[src/rtl/arm_fetch.sv]
// arm_fetch: sequential instruction fetch with single-outstanding req/ack port, prefetch FIFO and redirect flush.
// Optional ARM_FETCH_PERF_EN adds perf_fetched/perf_flushed counters.
module arm_fetch #(
  parameter int          FIFO_DEPTH = 4,
  parameter logic [31:0] RESET_PC   = 32'h0000_0000
) (
  input  logic        clk,
  input  logic        rst_n,
  output logic        imem_req,
  output logic [31:0] imem_addr,
  input  logic        imem_ack,
  input  logic [31:0] imem_rdata,
  input  logic        pc_we,
  input  logic [31:0] pc_in,
  output logic        inst_valid,
  output logic [31:0] inst,
  output logic [31:0] inst_pc,
  input  logic        inst_ready
`ifdef ARM_FETCH_PERF_EN
  ,
  output logic [31:0] perf_fetched,
  output logic [31:0] perf_flushed
`endif
);
  localparam int CW = $clog2(FIFO_DEPTH) + 1;
  typedef enum logic [1:0] {RUN, WAIT, DRAIN} state_e;
  state_e state_q, state_d;
  logic [31:0] fetch_pc_q, fetch_pc_d, addr_q, addr_d;
  logic [CW-1:0] cnt_q, cnt_d, cnt_pop;
  logic [31:0] ins_q [FIFO_DEPTH];
  logic [31:0] ins_d [FIFO_DEPTH];
  logic [31:0] pcs_q [FIFO_DEPTH];
  logic [31:0] pcs_d [FIFO_DEPTH];
  logic pop, push, issue;
  always_comb begin
    pop        = cnt_q != '0 && inst_ready && !pc_we;
    cnt_pop    = cnt_q - CW'(pop);
    issue      = state_q == RUN && !pc_we && cnt_pop < CW'(FIFO_DEPTH);
    push       = state_q == WAIT && imem_ack && !pc_we;
    state_d    = issue ? WAIT :
                 state_q == WAIT ? (imem_ack ? RUN : pc_we ? DRAIN : WAIT) :
                 state_q == DRAIN ? (imem_ack ? RUN : DRAIN) : RUN;
    addr_d     = issue ? fetch_pc_q : addr_q;
    fetch_pc_d = pc_we ? {pc_in[31:2], 2'b00} : push ? fetch_pc_q + 32'd4 : fetch_pc_q;
    cnt_d      = pc_we ? '0 : cnt_pop + CW'(push);
  end
  // Head lives in entry 0; the last valid head is kept rather than shifted out so inst holds.
  always_comb begin
    for (int i = 0; i < FIFO_DEPTH; i++) begin
      ins_d[i] = ins_q[i];
      pcs_d[i] = pcs_q[i];
      if (pop && i + 1 < int'(cnt_q)) begin
        ins_d[i] = ins_q[(i + 1) % FIFO_DEPTH];
        pcs_d[i] = pcs_q[(i + 1) % FIFO_DEPTH];
      end
      if (push && i == int'(cnt_pop)) begin
        ins_d[i] = imem_rdata;
        pcs_d[i] = fetch_pc_q;
      end
    end
  end
  always_ff @(posedge clk or negedge rst_n) begin
    if (!rst_n) begin
      state_q    <= RUN;
      fetch_pc_q <= RESET_PC;
      addr_q     <= RESET_PC;
      cnt_q      <= '0;
      for (int i = 0; i < FIFO_DEPTH; i++) begin
        ins_q[i] <= '0;
        pcs_q[i] <= '0;
      end
    end else begin
      state_q    <= state_d;
      fetch_pc_q <= fetch_pc_d;
      addr_q     <= addr_d;
      cnt_q      <= cnt_d;
      for (int i = 0; i < FIFO_DEPTH; i++) begin
        ins_q[i] <= ins_d[i];
        pcs_q[i] <= pcs_d[i];
      end
    end
  end
  assign imem_req   = state_q != RUN;
  assign imem_addr  = addr_q;
  assign inst_valid = cnt_q != '0;
  assign inst       = ins_q[0];
  assign inst_pc    = pcs_q[0];
`ifdef ARM_FETCH_PERF_EN
  logic discard;
  logic [31:0] fetched_q, flushed_q;
  assign discard = imem_ack && ((state_q == WAIT && pc_we) || state_q == DRAIN);
  always_ff @(posedge clk or negedge rst_n) begin
    if (!rst_n) begin
      fetched_q <= '0;
      flushed_q <= '0;
    end else begin
      fetched_q <= fetched_q + 32'(push);
      flushed_q <= flushed_q + (pc_we ? 32'(cnt_q) : 32'd0) + 32'(discard);
    end
  end
  assign perf_fetched = fetched_q;
  assign perf_flushed = flushed_q;
`endif
endmodule

[config.mk]
export PLATFORM = asap7
export DESIGN_NAME = arm_fetch
export DESIGN_NICKNAME = d
export VERILOG_FILES = /design/src/rtl/arm_fetch.sv
export SDC_FILE = /design/constraint.sdc
export NUM_CORES = 1
export LEC_CHECK = 0
export BUFFER_PORTS_ARGS = -buffer_cell BUFx3_ASAP7_75t_R
export CORE_MARGIN = 2.5
export CORE_UTILIZATION = 54
export CORNER = TC
export CTS_CLUSTER_DIAMETER = 20
export DETAILED_ROUTE_END_ITERATION = 12
export GPL_TIMING_DRIVEN = 0
export PLACE_DENSITY = 0.89
export SLEW_MARGIN = 25
export SYNTH_ARGS = -nofsm -noshare
export SYNTH_HDL_FRONTEND = slang
export SYNTH_SLANG_ARGS = --single-unit
[constraint.sdc]
# times in ps, capacitances in fF
create_clock -name clk -period 300 [get_ports clk]
set_input_delay 0 -clock clk [delete_from_list [all_inputs] [get_ports clk]]
set_output_delay 0 -clock clk [all_outputs]
set_load 10 [all_outputs]
======== Word-level counts from Yosys, hierarchy flattened ========
Cells that the tools add are included.
word-level totals
  word-level logic and storage cells ...... 74
  output and inout port bits .............. 98
  register bits ........................... 325
operators by class
  eq/ne operators ......................... 5
  reductions and logical operators ........ 24
  $add $sub $neg .......................... 3
  magnitude comparators ................... 5
  muxes and demuxes ....................... 25
operator list
  kind                                                                          number
  32-bit two-way mux                                                            18
  32-bit by 3-bit adder with 32-bit output (second input constant)              1
  1-bit logical AND                                                             14
  2-bit two-way mux                                                             6
  2-bit nonzero test                                                            6
  3-bit == test (first input constant)                                          2
  2-bit by 3-bit less-than comparator with 1-bit output (first input constant)  2
  3-bit by 1-bit adder with 3-bit output                                        1
  2-bit by 3-bit == test with 1-bit output (first input constant)               1
  3-bit logical NOT                                                             1
  1-bit by 3-bit less-than comparator with 1-bit output (first input constant)  1
  3-bit less-than comparator (first input constant)                             1
  3-bit less-than comparator (second input constant)                            1
  3-bit two-way mux                                                             1
  3-bit nonzero test                                                            1
  3-bit by 1-bit subtractor with 3-bit output                                   1
  2-bit by 1-bit == test with 1-bit output (second input constant)              1
  2-bit == test (second input constant)                                         1
  2-bit logical NOT                                                             1
  1-bit logical NOT                                                             1

======== Depth between registers and ports, before layout ========
Gate-level depths: netlist of the first run.
  word-level depth ........................ 7
  gate-level depth with buffers ........... 9
  depth with buffers taken out ............ 5

======== Worst setup path before layout of the first run ========
OpenSTA, ideal clock, no wires.
  path kind ............................... register to register
  start point ............................. register state_q[0]
  end point ............................... register ins_q, in the netlist inst[1]
  period minus slack after synthesis ...... 312.1 ps
  path buffers ............................ 3
  library setup time ...................... 21.4 ps
  setup slack ............................. -12.1 ps
  arrival ................................. 290.7 ps
  cell stages (with the launch flop) ...... 9
  cells stage by stage .................... DFFASRHQNx1 > INVx2 > AND4x1 > BUFx6f > AND4x1 > BUFx3 > BUFx2 > AND2x2 > AO221x1
between the ends
  longest elaborated chain between the ends .. 5
  elaborated cells on any way between the ends .. 6
  those cells by class .................... 1 x eq/ne; 1 x mux; 4 x reduce/logical
RTL lines
  item                                                      line  source
  start: declaration                                        27    state_e state_q, state_d;
  start signal: assignment                                  73    state_q <= state_d;
  2-bit by 1-bit == test with 1-bit output (*)              39    push = state_q == WAIT && imem_ack && !pc_we;
  1-bit logical AND (*) (2 in a row)                        39
  1-bit logical AND (*)                                     56    if (push && i == int'(cnt_pop)) begin
  32-bit two-way mux or 2-bit nonzero test (tied branches)  n/a
  end signal: indexed assignment                            78    ins_q[i] <= ins_d[i];
  end: declaration                                          30    logic [31:0] ins_q [FIFO_DEPTH];
Mark *: on every way between the ends. The rest lies on a longest branch, timed or not.
A chain may end at the register's enable or synchronous reset.

======== Worst setup path after layout of the first run ========
  start point ............................. register fetch_pc_q[12]
  end point ............................... register fetch_pc_q[26]
between the ends
  longest elaborated chain between the ends .. 3
RTL lines
  item                                      line  source
  start: declaration                        28    logic [31:0] fetch_pc_q, fetch_pc_d, addr_q, addr_d;
  start signal: assignment                  74    fetch_pc_q <= fetch_pc_d;
  32-bit by 3-bit adder with 32-bit output  44    fetch_pc_d = pc_we ? {pc_in[31:2], 2'b00} : push ? fetch_pc_q + 32'd4 : fetch_pc_q;
  32-bit two-way mux (2 in a row)           44
No other way between the ends. The select of a mux whose other input is x is not followed.

==> out/qor.csv, run 1 <==
stage,metric,value,unit
cells_and_area,drive_above_1_share,42.6,%
synthesis,synth-async-reset-ratio,100,%
power_and_ir_drop,p_int,2590,uW
sta,setup_slack,-30.3,ps
sta,fin_crit,330,ps
clocking,cts_root_buf,BUFx4,
power_and_ir_drop,powerDensity,12700,nW/um^2
placement,place_area,273,sq um
power_and_ir_drop,power.total,4100,uW
placement,dp_hpwl,4300,um
cells_and_area,area_growth,35.2,%
power_and_ir_drop,p_leak,0.260,uW
worst_setup_path,crit_path_end,fetch_pc_q[26],
worst_setup_path,ff2ff_path_depth,7,
die,dieArea,676,sq um
detailed_routing,drtAntennaViolNets,0,
detailed_routing,firstDrtPassIters,6,
cells_and_area,finish.instance_area,322,sq um
sta,worst_pin_slew,242,ps
cells_and_area,layout.nets,2597,
clocking,clock-sinks,321,
sta,fin_crit_sh,110,%
sta,max_freq,3.03,GHz
synthesis,ys.flop_type,DFFASRHQNx1,
power_and_ir_drop,combPwrFrac,36.5,%
cells_and_area,mostFrequentLayoutCells,"BUFx2, DFFASRHQNx1, TIEHIx1",
clocking,clk_latency,104,ps
worst_setup_path,path_max_fanout,9,
detailed_routing,drt_iter0_markers,764,
worst_setup_path,cp.required,381,ps
worst_setup_path,slowest_delay,69,ps
run_status,status,"complete, but fails checks",
grt,grt_usage,12.4,%
sta,skew,8.51,ps
clocking,clk_pin_slew,17,ps
placement,globalplace.congestion,0.585,
worst_setup_path,cp_data_arrival_time,411,ps
grt,grt_first_pass_wirelength,10700,um
placement,port_buffers,161,
die,start_util,54.7,%
power_and_ir_drop,swShare,36.9,%
worst_setup_path,start_kind,flip-flop,
power_and_ir_drop,peakVddDrop,0.00782,V
worst_setup_path,r2r-end,fetch_pc_q[26],
clocking,tritoncts,done,
synthesis,yosys_warnings,1,
run_status,violations,setup timing,
placement,preCtsSetupSlack,-44.2,ps
die,ios,167,
sta,final-hold-violation-count,0,
clocking,cts_buffers,39,
worst_setup_path,reg2reg_from,fetch_pc_q[12],
worst_setup_path,path_class,flip-flop to flip-flop,
power_and_ir_drop,clkPwrFrac,28.0,%
hold_path,hp-class,primary input to flip-flop,
die,dieHeight,26.0,um
synthesis,synth_cell_types,43,
detailed_routing,wl_per_cell,2.78,um
synthesis,synth-seq-cells,321,
grt,grt_start_max_net_pins,103,
worst_setup_path,crit_chain,"BUFx6f, OR5x1, OR5x1, BUFx6f, OR4x1, XNOR2x1, AO21x2",
sta,maxSlewHeadroom,24.5,%
synthesis,syn_inst,1582,
power_and_ir_drop,p_seq_share,35.5,%
detailed_routing,wirelength,7530,um
worst_setup_path,rrSetupSlack,-30,ps
grt,grt_pass1_vias,18700,
grt,gr-total-overflow,0,
flow_run,maxCapViolCount,0,
die,core,436,sq um
sta,drv_slew,0,
synthesis,seq_area_frac_synth,51.1,%
worst_setup_path,crit_slowest_cell,DFFASRHQNx1,
cells_and_area,mostFrequentLayoutCell,BUFx2,
sta,setup_viol,187,
die,die_x,26.0,um
synthesis,synthesis.area,238,sq um
clocking,clock_path_buffers,3,
die,rows,77,
detailed_routing,vias,21000,
cells_and_area,diodes,0,
worst_setup_path,cp-end-kind,flip-flop,
worst_setup_path,startpoint,fetch_pc_q[12],
sta,rsz0062_at_grt,true,
clocking,cts-htree-levels,2,
detailed_routing,drc,0,
synthesis,avgSynthCellArea,0.150,sq um
detailed_routing,viasPerCell,7.76,
power_and_ir_drop,p_sw,1510,uW
synthesized netlist by cell type, types with 3 or more instances:
cell type	number	area, sq um
XNOR2x2	11	1.76
AND4x1	4	0.408
DFFASRHQNx1	321	122
BUFx4f	4	0.467
OR5x1	8	0.933
OA21x2	37	3.78
AOI211x1	3	0.525
BUFx2	159	11.6
NAND2x1	42	3.67
OR4x1	18	1.84
AND3x1	75	6.56
OR3x1	19	1.66
BUFx3	24	2.10
BUFx6f	13	1.90
AO21x2	4	0.408
OA22x2	30	4.37
AND2x2	122	10.7
INVx1	295	12.9
AO221x1	192	28.0
AO21x1	54	4.72
OAI21x1	37	4.32
XNOR2x1	11	1.92
OA211x2	9	1.05
OAI22x1	31	4.52
NOR2x1	36	3.15
stage by stage:
step / std cells / hold WS (ps) / TNS (ps) / utilization (%)
after floorplan: 1903 / -21.2 / -175 / -
after global routing: 2708 / 0.421 / -2230 / 73.9
after CTS: 2679 / 0.216 / -88.6 / 72.7
final: 2708 / 7.07 / -1581 / 73.9
after detailed placement: 2221 / 7.71 / -5377 / 62.6
after global placement: 2218 / 22.5 / -31758 / 62.2
cell families (layout without fill, tap and decap cells):
logic type                Yosys count  count (layout)  share of synthesized area [%]
AOI/OAI and AO/OA                 406             406                           22.4
and+or+nand+nor                   334             337                           12.7
buffers and inverters             497            1145                           12.2
DFF                               321             321                           51.1
xor gates and xnor gates           22              22                           1.55
other                               2             323                         0.0367
critical path: cells and delay by family, from the launching register on:
kind | cells | cell delay [ps]
AO/OA/AOI/OAI | 1 | 24
buffers and inverters | 2 | 50
XOR/XNOR | 1 | 16
flip-flops | 1 | 69
AND/OR/NAND/NOR | 3 | 144
metal layers:
metal	routed length [um]	part of all wire [%]	global-route usage, %	vias to the layer above
M7	0	0	0	-
M6	10	0.13	0	0
M5	355	4.7	3.28	6
M4	1440	19	4.20	359
M3	3850	51	27.1	2804
M2	1870	25	25.6	11000
M1	-	-	-	6867
layout make-up:
class / count / area (sq um)
multi-input combinational: 765 / 88.0
fill: 1491 / 114
timing repair buffer: 584 / 48.8
sequential: 321 / 122
buffer: 198 / 21.1
tap: 154 / 4.49
inverter: 296 / 13.1
tie: 323 / 14.1
clock inverter: 1 / 0.0729
clock buffer: 66 / 10.7
timing repair:
action                                  CTS  global route
hold endpoints to repair                516             1
endpoints found under the setup margin  279           244
hold buffers                            337             1
pin swaps                                23            28
setup buffers                            46            19
cloned                                    9            12
registers in the layout, indices dropped and copies added, names as in the netlist:
register,flops
cnt_q,3
state_q,2
imem_addr,30
pcs_q,96
inst_pc,32
fetch_pc_q,30
ins_q,96
inst,32
power by group through the flow:
stage               Sequential [uW]  Clock [uW]  Combinational, uW
floorplan                      1460           0               1020
global placement               1470           0               1320
detailed placement             1470           0               1340
CTS                            1450        1130               1460
global route                   1460        1180               1540
finish                         1460        1150               1500
worst min-delay path by stage:
stage,from,end,slack [ps],depth (start not counted)
6_report,pc_in[26],fetch_pc_q[26],7,7
5_1_grt,pc_in[26],fetch_pc_q[26],0.4,7
4_1_cts,pc_in[26],fetch_pc_q[26],0.2,7
3_5_place_dp,rst_n,ins_q[68],8,1
3_3_place_gp,pc_in[16],fetch_pc_q[16],22,2
2_1_floorplan,rst_n,cnt_q[0],-21,0
Note: power is estimated with default switching activity, not from simulation.
==> run 2: changes to the inputs <==
==> constraint.sdc (replaced) <==
# times in ps, capacitances in fF
create_clock -name clk -period 300 [get_ports clk]
set_input_delay 90 -clock clk [delete_from_list [all_inputs] [get_ports clk]]
set_output_delay 90 -clock clk [all_outputs]
set_load 10 [all_outputs]
==> run 2 against run 1 <==
Net effect:
- the flow still finishes with violations (setup timing)
- first-iteration DRC count rose by 18%
- fmax down 3.0%
- design area down 1.9%
- die area unchanged
- non-clock buffer count fell by 267
- global-route usage is 0.60 points lower
- sequential power is essentially flat
- critical endpoint is now inst[25]
==> out/qor.csv, run 2 (same netlist as run 1, synthesis figures left out) <==
stage,metric,value,unit,change
worst_setup_path,cp_num_buf_inv,6,,+4
grt,grt_start_max_net_pins,109,,+5.8%
power_and_ir_drop,p_leak,0.278,uW,+7.1%
detailed_routing,highest_layer,M6,,
power_and_ir_drop,peakVddDrop,0.00833,V,+6.5%
worst_setup_path,cp_data_arrival_time,432,ps,+21 ps
die,rows,77,,unchanged
cells_and_area,fillerInstances,1494,,+0.20%
die,die_x,26.0,um,unchanged
run_status,violations,setup timing,,
worst_setup_path,crit_slowest_cell,DFFASRHQNx1,,
detailed_routing,wl_per_cell,2.98,um,+7.1%
clocking,clock-sinks,321,,unchanged
cells_and_area,fin_cells,2442,,-9.8%
clocking,clock_path_buffers,3,,unchanged
cells_and_area,diodes,0,,unchanged
worst_setup_path,crit_family,buffers and inverters,,
placement,placed_cells,2221,,unchanged
sta,drv_slew,0,,unchanged
die,dieHeight,26.0,um,unchanged
sta,final-hold-violation-count,0,,unchanged
clocking,cts_root_buf,BUFx4,,
sta,skew,9.75,ps,+1.24 ps
detailed_routing,wirelength,7270,um,-3.4%
worst_setup_path,path_max_fanout,6,,-3
worst_setup_path,path_class,flip-flop to flip-flop,,
worst_setup_path,cp-end-kind,flip-flop,,
detailed_routing,drtAntennaViolNets,0,,unchanged
placement,globalplace.congestion,0.588,,+0.51%
power_and_ir_drop,power.total,4190,uW,+2.2%
cells_and_area,regArea,122,sq um,unchanged
die,core,436,sq um,unchanged
cells_and_area,drive_above_1_share,39.6,%,-3.0 points
placement,port_buffers,161,,unchanged
detailed_routing,vias,19700,,-6.2%
sta,worst_pin_slew,192,ps,-49.4 ps
cells_and_area,finish.instance_area,316,sq um,-1.9%
die,dieArea,676,sq um,unchanged
sta,setup_viol,243,,+30%
worst_setup_path,critical_path_depth,10,,+3
clocking,clk_latency,102,ps,-2 ps
power_and_ir_drop,powerDensity,13300,nW/um^2,+4.1%
detailed_routing,firstDrtPassIters,5,,-1
detailed_routing,wl_m2,1800,um,-3.7%
sta,max_freq,2.94,GHz,-3.0%
cells_and_area,fin_util,72.5,%,-1.4 points
worst_setup_path,crit_chain,"BUFx3, BUFx6f, INVx3, AND4x1, AND4x2, BUFx6f, NOR2x2, BUFx6f, BUFx6f, AO221x1",,
cells_and_area,mostFrequentLayoutCells,"DFFASRHQNx1, TIEHIx1, BUFx3",,
sta,fin_crit_sh,114,%,+3.5 points
sta,maxSlewHeadroom,39.9,%,+15 points
die,ios,167,,unchanged
detailed_routing,viasPerCell,8.07,,+4.0%
clocking,clk_pin_slew,18,ps,about the same
cells_and_area,multi_input_area,89.6,sq um,+1.8%
run_status,status,"complete, but fails checks",,
detailed_routing,drt_iter0_markers,904,,+18%
worst_setup_path,ff2ff_path_depth,10,,+3
cells_and_area,top_regs,"ins_q (96), pcs_q (96)",,
grt,grt_pass1_vias,17400,,-6.7%
placement,dp_hpwl,4290,um,-0.11%
sta,fin_crit,341,ps,+10.4 ps
hold_path,hp-class,primary input to async pin,,
worst_setup_path,rrSetupSlack,-41,ps,-10 ps
cells_and_area,area_growth,32.7,%,
detailed_routing,drc,0,,unchanged
sta,setup_slack,-40.6,ps,-10.4 ps
placement,place_area,274,sq um,+0.36%
grt,grt_first_pass_wirelength,10100,um,-5.1%
clocking,tritoncts,done,,
worst_setup_path,slowest_delay,62,ps,-7 ps
grt,grt_usage,11.8,%,-0.60 points
worst_setup_path,start_kind,flip-flop,,
clocking,cts_buffers,38,,-2.6%
die,start_util,54.7,%,unchanged
flow_run,maxCapViolCount,0,,unchanged
detailed_routing,wl_m3,3650,um,-5.2%
worst_setup_path,timing.critical_path.mode_cell,BUFx6f,,
grt,gr-total-overflow,0,,unchanged
clocking,cts-htree-levels,2,,unchanged
placement,preCtsSetupSlack,-63.2,ps,-19.0 ps
worst_setup_path,cp.required,392,ps,+11 ps
sta,rsz0062_at_grt,true,,
detailed_routing,dr_wl_m4,1430,um,-0.42%
cells_and_area,layout.nets,2328,,-10%
## run 2: cell types whose count changed in the layout (fill, tap and decap cells not counted), sizes merged
cell,previous run,this run
BUF,848,583
NOR2,39,38
## run 2: final timing paths
check                           start             end
max                        state_q[0]        inst[25]
min                             rst_n       ins_q[69]
max reg2reg                state_q[0]        inst[25]
min reg2reg                 pcs_q[46]       pcs_q[46]
max in group asynchronous       rst_n    imem_addr[6]
min in group clk            pc_in[19]  fetch_pc_q[19]
## run 2: metrics by stage
stage / hold WS, ps / setup TNS [ps]
2_1_floorplan: 57.1 / -155
4_1_cts: 4.34 / -3594
3_3_place_gp: 58.2 / -67344
5_1_grt: 0.648 / -5104
6_report: 6.47 / -4351
3_5_place_dp: 58.9 / -11925
## run 2: per-layer routing
layer  track usage (%)  vias to the layer above
M7                   0                        -
M6                   0                        0
M5                3.72                        8
M4                4.32                      358
M3                24.7                     2710
M2                24.9                    10300
M1                   -                     6330
## run 2: where the power goes
group | internal, uW | total, uW | switching [uW]
clock network | 598 | 1060 | 458
logic | 710 | 1660 | 948
registers | 1340 | 1480 | 132
## run 2: timing repair
action,4_1_cts,5_1_grt
pin swaps,27,46
resized for setup,423,161
hold buffers,1,0
setup buffers,133,53
setup endpoints to repair,357,378
hold endpoints to repair,31,0
cloned,25,11
## run 2: final cells by class
class	count	share of cell area (%)
well taps	154	1.42
clock inverters	1	0.0231
plain buffers	136	5.40
multi-input cells	764	28.4
repair buffers	379	14.2
flip-flops and latches	321	38.5
inverters	296	4.55
clock buffers	68	3.09
tie cells	323	4.47
==> run 3: changes to the inputs <==
--- a/config.mk
+++ b/config.mk
@@ -12,4 +12,5 @@
 export CTS_CLUSTER_DIAMETER = 20
 export DETAILED_ROUTE_END_ITERATION = 12
+export GPL_ROUTABILITY_DRIVEN = 0
 export GPL_TIMING_DRIVEN = 0
 export PLACE_DENSITY = 0.89
==> constraint.sdc (replaced) <==
# times in ps, capacitances in fF
create_clock -name clk -period 300 [get_ports clk]
set_input_delay 90 -clock clk [delete_from_list [all_inputs] [get_ports clk]]
set_output_delay 90 -clock clk [all_outputs]
set_load 1 [all_outputs]
==> run 3 against run 2 <==
Net effect:
- the flow still finishes with violations (setup timing)
- count of clock-buffer cells in the layout unchanged
- sequential cell count unchanged
- via count rose by 0.61%
- combinational power shrank 31%
- clock skew increased by 0.81 ps
- utilization is 0.99 points lower
- worst setup slack better by 3.9 ps
- hold slack got worse by 0.58 ps
- first-iteration DRC count is 1.0% lower
- largest power group is now registers
==> out/qor.csv, run 3 (same netlist as run 1, synthesis figures left out) <==
stage,metric,value,unit,change
sta,rsz0062_at_grt,true,,
power_and_ir_drop,p_seq_share,40.0,%,+4.8 points
cells_and_area,top_regs,"ins_q (96), pcs_q (96)",,
worst_setup_path,ff2ff_path_depth,10,,unchanged
sta,skew,10.6,ps,+0.809 ps
cells_and_area,mostFrequentLayoutCell,BUFx3,,
power_and_ir_drop,swShare,30.8,%,-5.9 points
worst_setup_path,r2r-end,pcs_q[62],,
worst_setup_path,slowest_delay,58,ps,-4 ps
clocking,clock_path_buffers,3,,unchanged
placement,dp_hpwl,4290,um,unchanged
worst_setup_path,reg2reg_from,state_q[1],,
run_status,status,"complete, but fails checks",,
worst_setup_path,path_max_fanout,8,,+2
detailed_routing,viasPerCell,8.14,,+0.90%
hold_path,hold_depth,2,,
grt,grt_usage,11.4,%,-0.41 points
detailed_routing,drtAntennaViolNets,0,,unchanged
detailed_routing,firstDrtPassIters,5,,unchanged
cells_and_area,layout.nets,2321,,-0.30%
die,die_x,26.0,um,unchanged
cells_and_area,fillerInstances,1516,,+1.5%
power_and_ir_drop,clkPwrFrac,28.9,%,+3.7 points
die,start_util,54.7,%,unchanged
clocking,cts-htree-levels,2,,unchanged
die,dieArea,676,sq um,unchanged
worst_setup_path,cp-end-kind,flip-flop,,
die,rows,77,,unchanged
cells_and_area,mostFrequentLayoutCells,"BUFx3, DFFASRHQNx1, TIEHIx1",,
placement,port_buffers,161,,unchanged
cells_and_area,drive_above_1_share,38.4,%,-1.2 points
sta,fin_crit_sh,112,%,-1.3 points
sta,max_freq,2.97,GHz,+1.2%
sta,final-hold-violation-count,0,,unchanged
worst_setup_path,path_class,flip-flop to flip-flop,,
worst_setup_path,cp_data_arrival_time,425,ps,-7 ps
die,dieHeight,26.0,um,unchanged
die,ios,167,,unchanged
grt,grt_pass1_vias,17100,,-2.0%
sta,fin_crit,337,ps,-3.94 ps
worst_setup_path,rrSetupSlack,-37,ps,+4 ps
cells_and_area,area_growth,30.9,%,
detailed_routing,wirelength,7390,um,+1.7%
detailed_routing,drc,0,,unchanged
grt,grt_start_max_net_pins,109,,unchanged
worst_setup_path,crit_slowest_cell,DFFASRHQNx1,,
worst_setup_path,cp.required,389,ps,-3 ps
flow_run,maxCapViolCount,0,,unchanged
hold_path,whs_endpoint,fetch_pc_q[18],,
sta,setup_viol,281,,+16%
cells_and_area,fin_cells,2435,,-0.29%
placement,placed_cells,2221,,unchanged
worst_setup_path,timing.critical_path.mode_cell,BUFx3,,
detailed_routing,wl_per_cell,3.04,um,+2.0%
clocking,clk_latency,103,ps,+2 ps
hold_path,hp-class,primary input to flip-flop,,
clocking,clk_pin_slew,17,ps,about the same
clocking,tritoncts,done,,
detailed_routing,drt_iter0_markers,895,,-1.0%
clocking,clock-sinks,321,,unchanged
power_and_ir_drop,powerDensity,11800,nW/um^2,-11%
power_and_ir_drop,p_sw,1130,uW,-27%
detailed_routing,vias,19800,,+0.61%
die,core,436,sq um,unchanged
power_and_ir_drop,p_int,2540,uW,-4.2%
sta,maxSlewHeadroom,41.2,%,+1.3 points
worst_setup_path,start_kind,flip-flop,,
clocking,cts_buffers,38,,unchanged
power_and_ir_drop,p_leak,0.271,uW,-2.5%
sta,timing.hold.ws,5.89,ps,-0.580 ps
grt,grt_first_pass_wirelength,9860,um,-2.8%
sta,worst_pin_slew,188,ps,-4.31 ps
grt,gr-total-overflow,0,,unchanged
worst_setup_path,crit_chain,"BUFx3, BUFx6f, INVx4, OR5x1, BUFx3, AO211x2, BUFx3, NAND2x2, BUFx6f, OAI21x1",,
hold_path,hp-start,pc_in[18],,
power_and_ir_drop,combPwrFrac,31.1,%,-8.5 points
cells_and_area,diodes,0,,unchanged
sta,drv_slew,0,,unchanged
clocking,cts_root_buf,BUFx4,,
power_and_ir_drop,peakVddDrop,0.00724,V,-13%
sta,setup_slack,-36.7,ps,+3.94 ps
run_status,violations,setup timing,,
run 3: cell types whose count changed in the layout (fill, tap and decap cells not counted), sizes merged:
cell / previous run / this run
BUF: 583 / 576
run 3: per-stage QoR:
step	setup TNS, ps	power, uW	cell area (sq um)	worst slack, ps	utilization, %
2_1_floorplan	-155	2090	254	-2.71	-
3_3_place_gp	-67344	2400	272	-190	62.5
3_5_place_dp	-11925	2420	274	-63.2	62.8
4_1_cts	-1264	3610	301	-27.4	69.1
5_1_grt	-6019	3760	312	-34.9	71.5
6_report	-5662	3670	312	-36.7	71.5
run 3: cell type report:
cell class | count | area [sq um] | area share [%]
well taps | 154 | 4.49 | 1.44
repair buffers | 371 | 39.5 | 12.7
clock inverters | 1 | 0.0729 | 0.0234
multi-input cells | 764 | 90.1 | 28.9
flip-flops and latches | 321 | 122 | 39.1
inverters | 296 | 14.0 | 4.48
plain buffers | 137 | 18.0 | 5.76
tie cells | 323 | 14.1 | 4.53
clock buffers | 68 | 9.75 | 3.13
run 3: repair_timing:
action	CTS	global route
hold buffers	1	0
setup buffers	116	51
gates resized for setup	245	143
endpoints found under the hold margin	31	0
setup endpoints to repair	353	325
gates cloned	18	24
pin swaps	27	48
run 3: worst max path at each step:
stage | to | cells past startpoint | startpoint | slack (ps)
after floorplan | inst_pc[26] | 8 | state_q[0] | -3
after global placement | imem_addr[13] | 1 | rst_n | -190
after detailed placement | ins_q[44] | 9 | pc_we | -63
final | pcs_q[62] | 10 | state_q[1] | -37
after global routing | pcs_q[62] | 10 | state_q[1] | -35
after CTS | inst_valid | 4 | cnt_q[1] | -27
run 3: power by group through the flow:
stage / registers (uW) / clock network, uW / logic [uW]
after global placement: 1470 / 0 / 930
after detailed placement: 1470 / 0 / 950
after global routing: 1480 / 1090 / 1190
after floorplan: 1460 / 0 / 630
final: 1470 / 1060 / 1140
after CTS: 1460 / 1040 / 1100
run 3: layer usage:
layer	global-route usage [%]	vias up	routed length (um)
M1	-	6318	-
M2	24.4	10300	1810
M3	23.6	2770	3650
M4	4.00	397	1460
M5	3.52	6	457
M6	0	2	6
M7	0	-	7
run 3: worst max-delay path: cells and delay by family, from the launching register on:
family / cells / cell delay (ps)
AOI/OAI and AO/OA: 2 / 48
buffers and inverters: 6 / 138
DFF: 1 / 58
and+or+nand+nor: 2 / 75
